File: config.mk
export PLATFORM = ihp-sg13g2
export DESIGN_NAME = xswitch_port_sink_flat
export DESIGN_NICKNAME = d
export VERILOG_FILES = /design/src/rtl/xswitch_port_sink_if.sv /design/src/rtl/xswitch_port_sink.sv /design/src/flat_wrapper.sv
export SDC_FILE = /design/constraint.sdc
export NUM_CORES = 1
export LEC_CHECK = 0
export CAP_MARGIN = 25
export CORE_MARGIN = 24
export CORE_UTILIZATION = 56
export CTS_BUF_LIST = sg13g2_buf_4 sg13g2_buf_8 sg13g2_buf_16
export DETAILED_ROUTE_END_ITERATION = 10
export DONT_BUFFER_PORTS = 1
export PLACE_DENSITY = 0.9
export SLEW_MARGIN = 20
export SYNTH_ARGS = -nofsm -noshare
export SYNTH_HDL_FRONTEND = slang
export SYNTH_SLANG_ARGS = --single-unit
File: constraint.sdc
create_clock -name clk -period 1.2 [get_ports clk]
set_input_delay 0 -clock clk [delete_from_list [all_inputs] [get_ports clk]]
set_output_delay 0 -clock clk [all_outputs]
set_load 0.005 [all_outputs]
File: src/rtl/xswitch_port_sink_if.sv
// ---------------------------------------------------------------------------
// xswitch_port_sink_if
// Bundles everything between one crossbar output port, the sink FIFO and the
// downstream consumer into one interface so the sink has a compact port list.
//
// Signals
//   addr_out/data_out/valid_out : word presented by the switch output port
//   data_rd                     : sink accepts the presented word this cycle
//   pkt_valid/pkt_addr/pkt_data : FIFO head word offered to the consumer
//   pkt_ready                   : consumer takes the head word this cycle
//   level                       : FIFO occupancy
//   rx_cnt/misroute_cnt         : accepted-word counters (matching/mismatching)
//   misroute_err                : sticky misroute flag
//   clr_cnt                     : synchronous clear of counters and flag
//
// Modports
//   slave  : the sink itself
//   master : the environment (switch port + consumer + control)
// ---------------------------------------------------------------------------
interface xswitch_port_sink_if #(
  parameter int DATA_W = 8,
  parameter int ADDR_W = 8,
  parameter int DEPTH  = 4
);
  localparam int LVL_W = $clog2(DEPTH) + 1;

  logic [ADDR_W-1:0] addr_out;
  logic [DATA_W-1:0] data_out;
  logic              valid_out;
  logic              data_rd;
  logic              pkt_valid;
  logic [ADDR_W-1:0] pkt_addr;
  logic [DATA_W-1:0] pkt_data;
  logic              pkt_ready;
  logic [LVL_W-1:0]  level;
  logic [15:0]       rx_cnt;
  logic [15:0]       misroute_cnt;
  logic              misroute_err;
  logic              clr_cnt;

  modport slave (
    input  addr_out, data_out, valid_out, pkt_ready, clr_cnt,
    output data_rd, pkt_valid, pkt_addr, pkt_data, level,
           rx_cnt, misroute_cnt, misroute_err
  );

  modport master (
    output addr_out, data_out, valid_out, pkt_ready, clr_cnt,
    input  data_rd, pkt_valid, pkt_addr, pkt_data, level,
           rx_cnt, misroute_cnt, misroute_err
  );
endinterface

File: src/rtl/xswitch_port_sink.sv
// ---------------------------------------------------------------------------
// xswitch_port_sink
// Terminates one crossbar output port. Words whose low two address bits match
// PORT_ID are queued in a first-word-fall-through FIFO for the consumer;
// mismatching words are still drained from the switch but dropped, counted
// and flagged as misroutes.
//
// Ports
//   clk   : single clock, rising edge
//   reset : asynchronous, active-high
//   bus   : xswitch_port_sink_if.slave (switch side, consumer side, status)
// ---------------------------------------------------------------------------
module xswitch_port_sink #(
  parameter int DATA_W  = 8,
  parameter int ADDR_W  = 8,
  parameter int PORT_ID = 0,
  parameter int DEPTH   = 4
) (
  input  logic                clk,
  input  logic                reset,
  xswitch_port_sink_if.slave  bus
);

  localparam int PTR_W   = $clog2(DEPTH);
  localparam int LVL_W   = PTR_W + 1;
  localparam int ENTRY_W = ADDR_W + DATA_W;
  localparam logic [1:0]       PORT_SEL = PORT_ID[1:0];
  localparam logic [LVL_W-1:0] FULL_LVL = LVL_W'(DEPTH);

  logic [ENTRY_W-1:0] mem_q [DEPTH];
  logic [ENTRY_W-1:0] head;
  logic [PTR_W-1:0]   wrPtr_q, wrPtr_d;
  logic [PTR_W-1:0]   rdPtr_q, rdPtr_d;
  logic [LVL_W-1:0]   level_q, level_d;
  logic [15:0]        rxCnt_q, rxCnt_d;
  logic [15:0]        misCnt_q, misCnt_d;
  logic               misErr_q, misErr_d;
  logic               full, empty, accept, match, push, pop;

  // Handshake decode. Acceptance depends only on the registered level, so a
  // pop in the same cycle never frees a slot for the switch; it retries.
  // Gating with reset keeps data_rd low while reset is held.
  always_comb begin
    full   = (level_q == FULL_LVL);
    empty  = (level_q == '0);
    accept = bus.valid_out & ~full & ~reset;
    match  = (bus.addr_out[1:0] == PORT_SEL);
    push   = accept & match;
    pop    = ~empty & bus.pkt_ready;
  end

  // Next-state for pointers, occupancy and statistics. Pointers wrap
  // naturally because DEPTH is a power of two. Counters saturate, and a
  // clear request overrides any increment in the same cycle.
  always_comb begin
    wrPtr_d  = wrPtr_q;
    rdPtr_d  = rdPtr_q;
    level_d  = level_q;
    rxCnt_d  = rxCnt_q;
    misCnt_d = misCnt_q;
    misErr_d = misErr_q;

    if (push) wrPtr_d = wrPtr_q + PTR_W'(1);
    if (pop)  rdPtr_d = rdPtr_q + PTR_W'(1);

    case ({push, pop})
      2'b10:   level_d = level_q + LVL_W'(1);
      2'b01:   level_d = level_q - LVL_W'(1);
      default: level_d = level_q;
    endcase

    if (bus.clr_cnt) begin
      rxCnt_d  = '0;
      misCnt_d = '0;
      misErr_d = 1'b0;
    end else if (accept) begin
      if (match) begin
        if (rxCnt_q != 16'hFFFF) rxCnt_d = rxCnt_q + 16'd1;
      end else begin
        if (misCnt_q != 16'hFFFF) misCnt_d = misCnt_q + 16'd1;
        misErr_d = 1'b1;
      end
    end
  end

  // Control and status registers. Reset empties the FIFO by clearing the
  // pointers and level; stale storage contents are simply ignored.
  always_ff @(posedge clk or posedge reset) begin
    if (reset) begin
      wrPtr_q  <= '0;
      rdPtr_q  <= '0;
      level_q  <= '0;
      rxCnt_q  <= '0;
      misCnt_q <= '0;
      misErr_q <= 1'b0;
    end else begin
      wrPtr_q  <= wrPtr_d;
      rdPtr_q  <= rdPtr_d;
      level_q  <= level_d;
      rxCnt_q  <= rxCnt_d;
      misCnt_q <= misCnt_d;
      misErr_q <= misErr_d;
    end
  end

  // FIFO storage has no reset; only entries between the pointers are live.
  always_ff @(posedge clk) begin
    if (push) mem_q[wrPtr_q] <= {bus.addr_out, bus.data_out};
  end

  // Head word is forced to zero whenever nothing is queued.
  always_comb begin
    head = empty ? '0 : mem_q[rdPtr_q];
  end

  assign bus.data_rd      = accept;
  assign bus.pkt_valid    = ~empty;
  assign bus.pkt_addr     = head[ENTRY_W-1:DATA_W];
  assign bus.pkt_data     = head[DATA_W-1:0];
  assign bus.level        = level_q;
  assign bus.rx_cnt       = rxCnt_q;
  assign bus.misroute_cnt = misCnt_q;
  assign bus.misroute_err = misErr_q;

endmodule

File: src/flat_wrapper.sv
// flat-port wrapper written by rule: the top's interface ports become plain ports
module xswitch_port_sink_flat 
#(
  parameter int DATA_W  = 8,
  parameter int ADDR_W  = 8,
  parameter int PORT_ID = 0,
  parameter int DEPTH   = 4
)
  (clk, reset, bus_addr_out, bus_data_out, bus_valid_out, bus_pkt_ready, bus_clr_cnt, bus_data_rd, bus_pkt_valid, bus_pkt_addr, bus_pkt_data, bus_level, bus_rx_cnt, bus_misroute_cnt, bus_misroute_err);
  xswitch_port_sink_if #(.DATA_W(DATA_W), .ADDR_W(ADDR_W), .DEPTH(DEPTH)) bus_i ();
  input  logic clk;
  input  logic reset;
  input wire logic [$bits(bus_i.addr_out)-1:0] bus_addr_out;
  input wire logic [$bits(bus_i.data_out)-1:0] bus_data_out;
  input wire logic [$bits(bus_i.valid_out)-1:0] bus_valid_out;
  input wire logic [$bits(bus_i.pkt_ready)-1:0] bus_pkt_ready;
  input wire logic [$bits(bus_i.clr_cnt)-1:0] bus_clr_cnt;
  output wire logic [$bits(bus_i.data_rd)-1:0] bus_data_rd;
  output wire logic [$bits(bus_i.pkt_valid)-1:0] bus_pkt_valid;
  output wire logic [$bits(bus_i.pkt_addr)-1:0] bus_pkt_addr;
  output wire logic [$bits(bus_i.pkt_data)-1:0] bus_pkt_data;
  output wire logic [$bits(bus_i.level)-1:0] bus_level;
  output wire logic [$bits(bus_i.rx_cnt)-1:0] bus_rx_cnt;
  output wire logic [$bits(bus_i.misroute_cnt)-1:0] bus_misroute_cnt;
  output wire logic [$bits(bus_i.misroute_err)-1:0] bus_misroute_err;
  assign bus_i.addr_out = bus_addr_out;
  assign bus_i.data_out = bus_data_out;
  assign bus_i.valid_out = bus_valid_out;
  assign bus_i.pkt_ready = bus_pkt_ready;
  assign bus_i.clr_cnt = bus_clr_cnt;
  assign bus_data_rd = bus_i.data_rd;
  assign bus_pkt_valid = bus_i.pkt_valid;
  assign bus_pkt_addr = bus_i.pkt_addr;
  assign bus_pkt_data = bus_i.pkt_data;
  assign bus_level = bus_i.level;
  assign bus_rx_cnt = bus_i.rx_cnt;
  assign bus_misroute_cnt = bus_i.misroute_cnt;
  assign bus_misroute_err = bus_i.misroute_err;
  xswitch_port_sink #(.DATA_W(DATA_W), .ADDR_W(ADDR_W), .PORT_ID(PORT_ID), .DEPTH(DEPTH)) u_core (.clk(clk), .reset(reset), .bus(bus_i));
endmodule
=== After elaboration in Yosys (flattened, before gate mapping) ===
Memories as Yosys holds them, arrays and structs flattened.
Cells that the tools add are included.

* $add $sub $neg: 6
* Equality and inequality tests: 6
* Muxes and demuxes: 15
* Bitwise gates (word level): 7
* Reduce and logical (&&, ||, !) cells: 10

{| class="wikitable"
|+ Operators with widths
! kind !! number
|-
| 16-bit two-way mux || 9
|-
| 16-bit by 1-bit adder with 16-bit output, second input constant || 2
|-
| 16-bit != test, second input constant || 2
|-
| 2-bit nonzero test || 5
|-
| 3-bit one-hot mux with 2 select lines || 1
|-
| 3-bit AND reduction || 2
|-
| 1-bit two-way mux || 5
|-
| 2-bit by 1-bit adder with 2-bit output, second input constant || 2
|-
| 1-bit AND || 4
|-
| 3-bit by 1-bit adder with 3-bit output, second input constant || 1
|-
| 3-bit == test, second input constant || 1
|-
| 3-bit zero test || 1
|-
| 1-bit NOT || 3
|-
| 3-bit by 1-bit subtractor with 3-bit output, second input constant || 1
|-
| 2-bit by 1-bit == test with 1-bit output, second input constant || 1
|-
| 2-bit == test, second input constant || 1
|-
| 2-bit zero test || 1
|-
| 2-bit != test, second input constant || 1
|-
| 2-bit AND reduction || 1
|}

* Flip-flop bits (word level): 40
* Memory bits (writable): 64
* Input port bits: 21
* Logic and storage cells: 51
* Memories: 1

{| class="wikitable"
|+ Memories
! memory !! words !! width !! rd ports !! clocked after Yosys merged registers in !! write ports !! RTL line !! source
|-
| u_core.mem_q || 4 || 16 || 1 || 0 || 1 || xswitch_port_sink.sv:30 || <nowiki>logic [ENTRY_W-1:0] mem_q [DEPTH];</nowiki>
|}

=== Depth between registers and ports, before layout ===
Gate-level depths: netlist (run 1).

* Word-level depth: 7
* Depth in mapped cells: 10

=== Worst setup path after synthesis (run 1) ===
No wires, ideal clock.

* Kind: register -> register
* Start: reg u_core.level_q[0], in the netlist u_core.bus.level[0]
* End: mem u_core.mem_q[0][0] in the netlist's numbering
* Setup time: 0.122 ns
* Arrival time: 1.147 ns
* Required time: 1.078 ns
* Setup slack: -0.068 ns
* Cell stages (with the launch flop): 11
* Clock period less this slack: 1.268 ns
* Cell sequence: dfrbpq_1 -> buf_8 -> nor2_1 -> a21o_1 -> buf_4 -> inv_4 -> nand2_1 -> nor3_1 -> buf_4 -> buf_8 -> mux2_1

* Word-level cells in the longest chain between the ends: 7

{| class="wikitable"
|+ RTL lines
! what !! RTL line !! source
|-
| start, declared || xswitch_port_sink.sv:34 || <nowiki>logic [LVL_W-1:0] level_q, level_d;</nowiki>
|-
| start signal, assigned || xswitch_port_sink.sv:99 || <nowiki>level_q <= level_d;</nowiki>
|-
| 3-bit == test || xswitch_port_sink.sv:44 || <nowiki>full = (level_q == FULL_LVL);</nowiki>
|-
| 1-bit NOT || xswitch_port_sink.sv:46 || <nowiki>accept = bus.valid_out & ~full & ~reset;</nowiki>
|-
| 1-bit AND (2 in a row) || xswitch_port_sink.sv:46 ||
|-
| named net bus_data_rd || flat_wrapper.sv:18 || <nowiki>output wire logic [$bits(bus_i.data_rd)-1:0] bus_data_rd;</nowiki>
|-
| 1-bit AND || xswitch_port_sink.sv:48 || <nowiki>push = accept & match;</nowiki>
|-
| 1-bit two-way mux || xswitch_port_sink.sv:108 || <nowiki>if (push) mem_q[wrPtr_q] <= {bus.addr_out, bus.data_out};</nowiki>
|-
| 1-bit two-way mux (implied by the code) || xswitch_port_sink.sv:108 ||
|-
| end, declared || xswitch_port_sink.sv:30 ||
|}

The timed path passes the listed nets, and every way through them passes these cells.

=== Worst setup path after layout (run 1) ===
* Start: reg u_core.rxCnt_q[1], in the netlist u_core.bus.rx_cnt[1]
* End: reg u_core.rxCnt_q[10], in the netlist u_core.bus.rx_cnt[10]

* Word-level cells in the longest chain between the ends: 5
* Elaborated cells between the ends (all ways): 8
* Those cells by class: 1 x add/sub; 1 x eq/ne; 4 x mux; 2 x reduce/logical

{| class="wikitable"
|+ RTL lines
! what !! RTL line !! source
|-
| start, declared || xswitch_port_sink.sv:35 || <nowiki>logic [15:0] rxCnt_q, rxCnt_d;</nowiki>
|-
| start signal, assigned || xswitch_port_sink.sv:100 || <nowiki>rxCnt_q <= rxCnt_d;</nowiki>
|-
| 16-bit by 1-bit adder with 16-bit output || xswitch_port_sink.sv:78 || <nowiki>if (rxCnt_q != 16'hFFFF) rxCnt_d = rxCnt_q + 16'd1;</nowiki>
|-
| 16-bit two-way mux || xswitch_port_sink.sv:78 ||
|-
| 16-bit two-way mux || xswitch_port_sink.sv:77 || <nowiki>if (match) begin</nowiki>
|-
| 16-bit two-way mux || xswitch_port_sink.sv:76 || <nowiki>end else if (accept) begin</nowiki>
|-
| 16-bit two-way mux || xswitch_port_sink.sv:72 || <nowiki>if (bus.clr_cnt) begin</nowiki>
|}

Several ways; a longest one is shown, not always the timed one. The select of a mux whose other input is x is not followed.
A chain may end at the register's enable or synchronous reset.

==> results of run 1 <==
==> what timing repair did <==
item | in CTS | in global routing
pin swaps | 4 | 19
endpoints found under the setup margin | 55 | 102
setup buffers | 10 | 21
hold endpoints to repair | 110 | 27
resized for setup | 26 | 38
==> cell families after synthesis <==
kind of cell | share of synthesized area [%]
buffers and inverters | 4.50
DFF | 56.4
and+or+nand+nor | 14.4
xor gates and xnor gates | 1.61
muxes | 18.2
AOI/OAI and AO/OA | 4.84
other | 0.0804
==> registers in the layout (all words and copies together) (netlist names) <==
| signal | flops |
|---|---|
| u_core.mem_q | 64 |
| u_core.bus.misroute_cnt | 16 |
| u_core.bus.rx_cnt | 16 |
| u_core.bus.misroute_err | 1 |
| u_core.bus.level | 3 |
| u_core.rdPtr_q | 2 |
| u_core.wrPtr_q | 2 |
==> power by group <==
group	switching [mW]	internal, mW
clock	1.03	2.06
sequential	0.455	6.05
combinational	0.921	1.61
==> layout by cell type, fill, tap and decap left out, types with 4 or more instances in the layout <==
cell           Yosys  routed
nand4_1           10      10
nand2_1           11      10
or2_1              5       5
tiehi              1      64
buf_16             0      18
dfrbpq_2           0       5
nor4_2             1       6
dfrbpq_1         104      99
nor3_1            20      16
inv_1             21      29
nor3_2             1       5
a221oi_1           5       5
mux2_1            57      57
dlygate4sd3_1      0      20
a21oi_1           25      23
buf_1             12      69
nor2_1            12      10
and4_1             7       6
buf_8              2       7
xnor2_1            8       8
buf_2              5      14
buf_4              7      11
a21o_1             5       4
nor2b_2            0       7
o21ai_1            7       7
mux4_1            16      16
nor2b_1           26      19
nand3_1           13      13
and2_1            15      14
==> critical path: cells and delay by family, from the launching register on <==
family                 cells  cell delay [ps]
buffers and inverters      3              330
AOI/OAI and AO/OA          2              140
DFF                        1              190
and+or+nand+nor            3              460
==> worst paths after layout <==
check | from | end | slack (ps) | depth (start not counted)
worst max-delay path | u_core.bus.rx_cnt[1]$_DFFE_PP0P_ | u_core.bus.rx_cnt[10]$_DFFE_PP0P_ | -30 | 8
worst min register to register | u_core.mem_q[0][8]$_DFFE_PP_ | u_core.mem_q[0][8]$_DFFE_PP_ | 270 | 1
min in group asynchronous | reset | u_core.bus.rx_cnt[10]$_DFFE_PP0P_ | 140 | 2
max in group asynchronous | reset | u_core.bus.misroute_cnt[15]$_DFFE_PP0P_ | 510 | 4
worst min-delay path | bus_clr_cnt | u_core.bus.misroute_cnt[8]$_DFFE_PP0P_ | -410 | 1
worst max register to register | u_core.bus.rx_cnt[1]$_DFFE_PP0P_ | u_core.bus.rx_cnt[10]$_DFFE_PP0P_ | -30 | 8
==> stage by stage <==
step	setup TNS, ps	hold slack, ps	instance area [sq um]	utilization [%]	std cells
after floorplan	0	123	9570	-	478
final	-298	-410	11500	75.1	600
after global placement	0	70.1	9820	64.0	525
after global routing	-3080	-428	11500	75.1	600
after detailed placement	-15.9	70.3	9820	64.0	525
after CTS	0	-414	11100	72.7	581
==> metal layers <==
| layer | wire (um) | vias to the layer above | global-route usage [%] |
|---|---|---|---|
| Metal1 | - | 1886 | - |
| Metal3 | 7900 | 176 | 11.8 |
| Metal5 | 14 | - | 0 |
| Metal4 | 1270 | 4 | 0.346 |
| Metal2 | 10900 | 1926 | 21.9 |
==> final cells by class <==
class	count	area share, %
flip-flops and latches	104	44.3
multi-input cells	262	31.8
repair buffers	123	11.9
clock buffers	17	6.43
tie cells	64	4.03
inverters	22	1.09
clock inverters	8	0.378
==> run_results.csv, run 1 <==
group,metric,value,unit
sta,hold_violations,27,
synth,syn_avg_cell_area,21.8,sq um
floorplan,die_height,175,um
route,postRouteAntennaNets,0,
worst_setup_path,path_cells,"and3_2 > nand4_1 > buf_1 > nor3_2 > buf_2 > buf_1 > o21ai_1 > a21oi_1",
status,status,"finished with violations",
cells_and_area,multiInputGateArea,0.00367,sq mm
synth,seq_area_frac_synth,56.4,%
synth,yosys-top-cells-area,"dfrbpq_1 (56%), mux2_1 (11%), mux4_1 (6.7%), nor2b_1 (2.6%), a21oi_1 (2.5%)",
sta,holdWs,-410,ps
sta,fanout_violations,1,
cells_and_area,drive_gt1_share,14.2,%
sta,min_period_over_period,103,%
place,place.gp.congestion,0.546,
sta,timing.fmax,810,MHz
worst_setup_path,required,1540,ps
route,vias,3992,
worst_setup_path,worst_setup_path_start_kind,"register",
floorplan,die_area,0.0306,sq mm
worst_setup_path,slowest_delay,190,ps
synth,synth_cell_type_count,33,
synth,yosysMostFrequentCell,"dfrbpq_1",
floorplan,start_util,58.9,%
sta,tightest_slew,362,ps
route,drc_errors,0,
route,drt_first_pass_iters,4,
synth,synth_area_leader_cell,"dfrbpq_1",
clock_network,cts_tree,"built",
clock_network,clkLatencyLatePin,460,ps
place,dpl.hpwl,12.9,mm
status,failed_checks,"hold timing, fanout limit, setup timing",
worst_setup_path,cpMostUsedCell,"buf_1",
sta,setup_viol,22,
sta,rsz0062_at_grt,"yes",
floorplan,ios,75,
power_and_ir_drop,power_leakage,344,nW
min_path,hold_class,"primary input to register",
power_and_ir_drop,max-vdd-ir-drop,19500,uV
job,drv_cap,0,
sta,drv_slew,0,
global_route,grt_max_degree,29,
sta,fin_skew,7.44,ps
route,drt-wirelength-per-cell,33.5,um
cells_and_area,layout.nets,615,
synth,synth_seq_cells,104,
cells_and_area,diodes,0,
route,viasPerCell,6.65,
worst_setup_path,cp_max_fo,5,
clock_network,htree_levels,4,
global_route,grt_antenna_before_repair,0,
worst_setup_path,path_class,"register to register",
global_route,grtUsageTotal,8.23,%
place,pre_cts_ws,-13.1,ps
sta,final.setup.worst_slack,-35.0,ps
power_and_ir_drop,power.density,1050,mW/mm^2
global_route,gr-total-overflow,0,
cells_and_area,register_area,0.00510,sq mm
synth,syn_inst,415,
synth,synth_flop_cell,"dfrbpq_1",
sta,period_needed,1230,ps
synth,ys_warn_count,1,
synth,synth_top_area_share,56.4,%
global_route,grt_pass1_wl,28.6,mm
floorplan,fp.coreArea,0.0153,sq mm
global_route,first_global_vias,3855,
cells_and_area,n_fill_cell,544,
synth,synth_commonest_cells,"dfrbpq_1 (104), mux2_1 (57), nor2b_1 (26), a21oi_1 (25), inv_1 (21)",
floorplan,fp-row-count,32,
synth,synthesis.area,0.00903,sq mm
worst_setup_path,critPathCaptureType,"register",
clock_network,cts_sinks,104,
clock_network,path_clk_slew,40,ps
route,drtIter0Drc,229,
clock_network,hold_buffers,21,
clock_network,clock_path_buffers,2,
sta,slew_headroom,85.6,%
worst_setup_path,cp.arrival,1570,ps
place,io_buffers,0,
floorplan,die-width,175,um
power_and_ir_drop,power.total,12.1,mW
cells_and_area,area_growth,27.5,%
route,routed_wl,20.1,mm
worst_setup_path,crit_path_top_delay_cell,"dfrbpq_1",
clock_network,root_buffer,"buf_4",
floorplan,nWellTaps,0,
clock_network,cts_inserted_buffers,17,
(Power assumes the default switching activity.)
==> run 2: changes to the inputs <==
CELL_PAD_IN_SITES_DETAIL_PLACEMENT = 2   (was not set)
CELL_PAD_IN_SITES_GLOBAL_PLACEMENT = 2   (was not set)
CORE_UTILIZATION = 40   (was 56)
==> run 2 against run 1 <==
The flow finishes with violations (fanout limit, setup timing). Wire length grew 17%. Combinational power is 6% lower. Highest routed layer is now Metal4. Power down 0.75%. Critical path type unchanged.
==> run_results.csv, run 2 (same netlist as run 1, synthesis figures left out) <==
group,metric,value,unit
clock_network,clkLatencyLatePin,300,ps
route,drc_errors,0,
floorplan,die_area,0.0393,sq mm
route,drt-wirelength-per-cell,38.7,um
global_route,gr-total-overflow,0,
worst_setup_path,path_class,"register to register",
worst_setup_path,cp_max_fo,4,
sta,final.setup.worst_slack,-62.8,ps
place,dpl.hpwl,15.2,mm
sta,drv_slew,0,
worst_setup_path,critPathCaptureType,"register",
cells_and_area,diodes,0,
floorplan,start_util,40.8,%
sta,tightest_slew,607,ps
sta,rsz0062_at_grt,"yes",
clock_network,path_clk_slew,30,ps
route,drtIter0Drc,238,
cells_and_area,area_growth,27.7,%
cells_and_area,final_area,0.0115,sq mm
place,io_buffers,0,
cells_and_area,register_area,0.00511,sq mm
min_path,hold_class,"primary input to register",
job,drv_cap,0,
route,postRouteAntennaNets,0,
cells_and_area,largest_reg_flops,64,
floorplan,fp.coreArea,0.0221,sq mm
clock_network,clock_path_buffers,2,
global_route,first_global_vias,4097,
place,place.gp.congestion,0.525,
clock_network,htree_levels,4,
worst_setup_path,slowest_delay,180,ps
cells_and_area,fin_util,52.1,%
place,place_inst,534,
cells_and_area,layout.nets,618,
sta,timing.fmax,792,MHz
power_and_ir_drop,power.density,1040,mW/mm^2
worst_setup_path,cp.arrival,1420,ps
global_route,grtUsageTotal,7.61,%
sta,period_needed,1260,ps
sta,holdWs,70.7,ps
clock_network,cts_tree,"built",
floorplan,nWellTaps,0,
sta,slew_headroom,75.8,%
worst_setup_path,worst_setup_path_start_kind,"register",
route,routed_wl,23.6,mm
power_and_ir_drop,power.total,12.0,mW
power_and_ir_drop,max-vdd-ir-drop,15200,uV
worst_setup_path,crit_path_top_delay_cell,"dfrbpq_2",
clock_network,root_buffer,"buf_8",
place,postPlaceCellArea,0.00989,sq mm
floorplan,ios,75,
clock_network,cts_sinks,104,
sta,fanout_violations,2,
floorplan,die_height,198,um
sta,setup_viol,6,
global_route,grt_pass1_wl,33.1,mm
cells_and_area,final_cell_count_no_fill,609,
route,dr_wl_metal4,662,um
cells_and_area,layout_common_cells,"dfrbpq_1 (98), tiehi (64), buf_1 (61)",
global_route,grt_max_degree,29,
cells_and_area,drive_gt1_share,15.1,%
worst_setup_path,required,1360,ps
route,viasPerCell,6.46,
status,status,"finished with violations",
sta,min_period_over_period,105,%
route,drt_first_pass_iters,4,
clock_network,cts_inserted_buffers,17,
route,wl_metal3,8.86,mm
cells_and_area,multiInputGateArea,0.00365,sq mm
floorplan,fp-row-count,39,
route,vias,3937,
worst_setup_path,cpMostUsedCell,"buf_2",
floorplan,die-width,198,um
worst_setup_path,path_cells,"and3_2 > nand4_1 > buf_2 > buf_8 > nor4_2 > buf_2 > buf_1 > xnor2_1 > nor2_1",
sta,hold_violations,0,
global_route,grt_antenna_before_repair,0,
power_and_ir_drop,power_leakage,741,nW
status,failed_checks,"fanout limit, setup timing",
route,wl_metal2,14.1,mm
cells_and_area,n_fill_cell,1247,
cells_and_area,regMostFlops,"u_core.mem_q",
sta,fin_skew,4.73,ps
cells_and_area,layout_commonest_cell,"dfrbpq_1",
-- run 2: layer usage --
layer | vias up | share of wire (%) | track usage (%)
Metal1 | 1897 | - | -
Metal2 | 1960 | 60 | 21.3
Metal3 | 80 | 38 | 10.4
Metal4 | 0 | 2.8 | 0.0680
Metal5 | - | 0 | 0
-- run 2: timing repair --
action                                 4_1_cts  5_1_grt
hold buffers                                19        1
resized for setup                           27       32
endpoints found under the hold margin       97       26
pin swaps                                    7       22
setup endpoints to repair                   83       90
setup buffers                                7       18
-- run 2: report_power, final --
part           internal (mW)  switching, mW
registers               6.06          0.453
clock network           2.03           1.11
logic                   1.47          0.919
total                   9.55           2.48
-- run 2: per-stage QoR --
step	TNS (ps)	worst slack, ps
after floorplan	0	5.94
final	-155	-62.8
after global placement	0	20.2
after detailed placement	-1370	-86.0
after CTS	-55.2	-25.7
after global routing	-2160	-157
-- run 2: path summary, 6_finish.rpt --
kind | start | to | slack (ps) | depth (start not counted)
worst max register to register | u_core.bus.rx_cnt[0]$_DFFE_PP0P_ | u_core.bus.rx_cnt[7]$_DFFE_PP0P_ | -60 | 9
worst max-delay path | u_core.bus.rx_cnt[0]$_DFFE_PP0P_ | u_core.bus.rx_cnt[7]$_DFFE_PP0P_ | -60 | 9
worst min register to register | u_core.mem_q[1][9]$_DFFE_PP_ | u_core.mem_q[1][9]$_DFFE_PP_ | 270 | 1
min in group asynchronous | reset | u_core.bus.rx_cnt[6]$_DFFE_PP0P_ | 340 | 2
worst min-delay path | bus_addr_out[1] | u_core.bus.misroute_cnt[1]$_DFFE_PP0P_ | 70 | 5
max in group asynchronous | reset | u_core.rdPtr_q[1]$_DFFE_PP0P_ | 350 | 4
-- run 2: layout make-up --
class / instances / share of cell area (%)
Sequential cell: 104 / 44.3
Multi-Input combinational cell: 262 / 31.6
Timing Repair Buffer: 126 / 11.8
Clock buffer: 17 / 6.50
Tie cell: 64 / 4.03
Inverter: 22 / 1.09
Clock inverter: 14 / 0.661
-- run 2: critical path: cells and delay by family, from the launching register on --
family                 cells  cell delay, ps
AND/OR/NAND/NOR            4             410
flip-flops                 1             180
XOR/XNOR                   1             100
buffers and inverters      4             440
==> run 3: changes to the inputs <==
CELL_PAD_IN_SITES_DETAIL_PLACEMENT = 1   (was 2)
CELL_PAD_IN_SITES_GLOBAL_PLACEMENT = 1   (was 2)
CORE_UTILIZATION = 47   (was 40)
==> run 3 against run 2 <==
The flow still finishes with violations (fanout limit, setup timing). Die area fell by 11%. Count of clock-buffer cells in the layout stayed put. Clock power about the same. Global-route usage rose by 0.37 points. Clock skew is essentially flat. Sequential power barely moved. Combinational power is 26% higher. Critical path type unchanged. Highest routed layer is now Metal5.
==> run_results.csv, run 3 (same netlist as run 1, synthesis figures left out) <==
group,metric,value,unit
status,status,"finished with violations",
status,failed_checks,"fanout limit, setup timing",
clock_network,cts_inserted_buffers,17,
sta,fin_skew,5.13,ps
power_and_ir_drop,seqPwrFrac,51.3,%
place,postPlaceCellArea,0.00982,sq mm
cells_and_area,final_cell_count_no_fill,618,
route,drc_errors,0,
clock_network,cts_sinks,104,
sta,tns,-508,ps
route,wl_metal2,13.7,mm
floorplan,fp-row-count,36,
global_route,grt_pass1_wl,30.4,mm
worst_setup_path,required,1530,ps
floorplan,die_height,187,um
route,viasPerCell,6.78,
global_route,first_global_vias,3975,
sta,fanout_violations,1,
power_and_ir_drop,p_comb_share,23.6,%
cells_and_area,diodes,0,
floorplan,fp.coreArea,0.0188,sq mm
floorplan,ios,75,
power_and_ir_drop,clkPwrFrac,25.1,%
clock_network,root_buffer,"buf_4",
cells_and_area,final_area,0.0118,sq mm
route,drtIter0Drc,335,
sta,timing.fmax,769,MHz
power_and_ir_drop,power_leakage,466,nW
route,postRouteAntennaNets,0,
power_and_ir_drop,max-vdd-ir-drop,18000,uV
place,io_buffers,0,
sta,min_period_over_period,108,%
clock_network,clkLatencyLatePin,470,ps
sta,rsz0062_at_grt,"yes",
worst_setup_path,critPathCaptureType,"register",
job,drv_cap,0,
clock_network,cts_tree,"built",
worst_setup_path,worst_setup_path_start_kind,"register",
cells_and_area,layout.nets,626,
floorplan,die_area,0.0348,sq mm
worst_setup_path,path_class,"register to register",
cells_and_area,drive_gt1_share,16.0,%
cells_and_area,area_growth,30.3,%
global_route,gr-total-overflow,0,
worst_setup_path,cp.arrival,1630,ps
cells_and_area,regMostFlops,"u_core.mem_q",
floorplan,start_util,48.0,%
power_and_ir_drop,power.density,1080,mW/mm^2
cells_and_area,layout_common_cells,"dfrbpq_1 (98), buf_1 (71), tiehi (64)",
route,dr_wl_metal4,1.52,mm
place,dpl.hpwl,13.9,mm
route,drt-wirelength-per-cell,39.2,um
sta,drv_slew,0,
sta,slew_headroom,86.5,%
cells_and_area,layout_commonest_cell,"dfrbpq_1",
min_path,hold_class,"primary input to register",
global_route,grt_antenna_before_repair,0,
sta,tightest_slew,338,ps
clock_network,path_clk_slew,40,ps
route,drt_first_pass_iters,4,
sta,final.setup.worst_slack,-101,ps
power_and_ir_drop,swShare,20.8,%
clock_network,htree_levels,4,
sta,period_needed,1300,ps
worst_setup_path,cp_max_fo,3,
power_and_ir_drop,power_switching,2.63,mW
sta,setup_viol,16,
power_and_ir_drop,power.internal,10.0,mW
floorplan,die-width,187,um
global_route,grt_max_degree,28,
cells_and_area,largest_reg_flops,64,
route,wl_metal3,8.96,mm
route,vias,4188,
floorplan,nWellTaps,0,
clock_network,clock_path_buffers,2,
route,routed_wl,24.2,mm
cells_and_area,n_fill_cell,1089,
place,place_inst,532,
place,place.gp.congestion,0.503,
sta,hold_violations,0,
global_route,grtUsageTotal,7.98,%
run 3: changes by cell type in the layout (fill, tap and decap cells not counted), sizes merged:
| cell | delta |
|---|---|
| dlygate4sd3 | +2 |
| inv | +1 |
| buf | +6 |
run 3: critical path, cell delays in order, from the launching register on:
cell	delay [ps]
dfrbpq_1	200
and3_1	180
nand4_1	130
buf_2	120
buf_4	80
buf_1	70
nor4_2	180
xnor2_1	120
nor2_1	90
run 3: routing by layer:
metal	vias up	share of wire (%)	global-route usage (%)
Metal1	1916	-	-
Metal2	2059	57	21.7
Metal3	211	37	10.9
Metal4	2	6.3	0.653
Metal5	-	0.066	0
run 3: layout make-up:
cell class                 instances  area, sq um  area share (%)
timing repair buffer             134         1570            13.3
tie                               64          464            3.95
multi-input combinational        262         3690            31.3
clock buffer                      17          740            6.29
sequential                       104         5110            43.4
inverter                          22          127            1.08
clock inverter                    15         81.6           0.694
run 3: what timing repair did:
action | CTS | global route
endpoints found under the hold margin | 106 | 0
resized for setup | 35 | 57
hold buffers | 22 | 0
pin swaps | 1 | 20
setup endpoints to repair | 43 | 101
setup buffers | 5 | 23
gates cloned | 0 | 0
run 3: worst paths after layout:
check / start / endpoint / slack [ps] / cells past startpoint
max in group asynchronous: reset / u_core.bus.misroute_cnt[11]$_DFFE_PP0P_ / 520 / 4
hold / removal: bus_clr_cnt / u_core.bus.misroute_cnt[6]$_DFFE_PP0P_ / 80 / 4
hold reg to reg: u_core.mem_q[3][8]$_DFFE_PP_ / u_core.mem_q[3][8]$_DFFE_PP_ / 280 / 1
min in group asynchronous: reset / u_core.bus.misroute_cnt[3]$_DFFE_PP0P_ / 270 / 2
setup reg to reg: u_core.bus.rx_cnt[2]$_DFFE_PP0P_ / u_core.bus.rx_cnt[12]$_DFFE_PP0P_ / -100 / 8
setup / recovery: u_core.bus.rx_cnt[2]$_DFFE_PP0P_ / u_core.bus.rx_cnt[12]$_DFFE_PP0P_ / -100 / 8
run 3: per-stage QoR:
step	worst slack (ps)	utilization [%]	power, mW	hold slack (ps)
3_3_place_gp	-1.86	52.2	8.51	80.3
5_1_grt	-185	62.6	13.1	56.0
4_1_cts	-28.6	59.6	12.2	39.5
3_5_place_dp	-18.5	52.2	8.63	79.7
2_1_floorplan	5.94	-	8.11	123
6_report	-101	62.6	12.7	77.9
run 3: power groups by stage:
stage               clock (mW)  combinational, mW  sequential (mW)
global placement             0               2.09             6.42
detailed placement           0               2.15             6.48
finish                    3.18               2.99             6.49
global route              3.35               3.18             6.57
floorplan                    0               1.79             6.32
CTS                       3.17               2.53             6.46
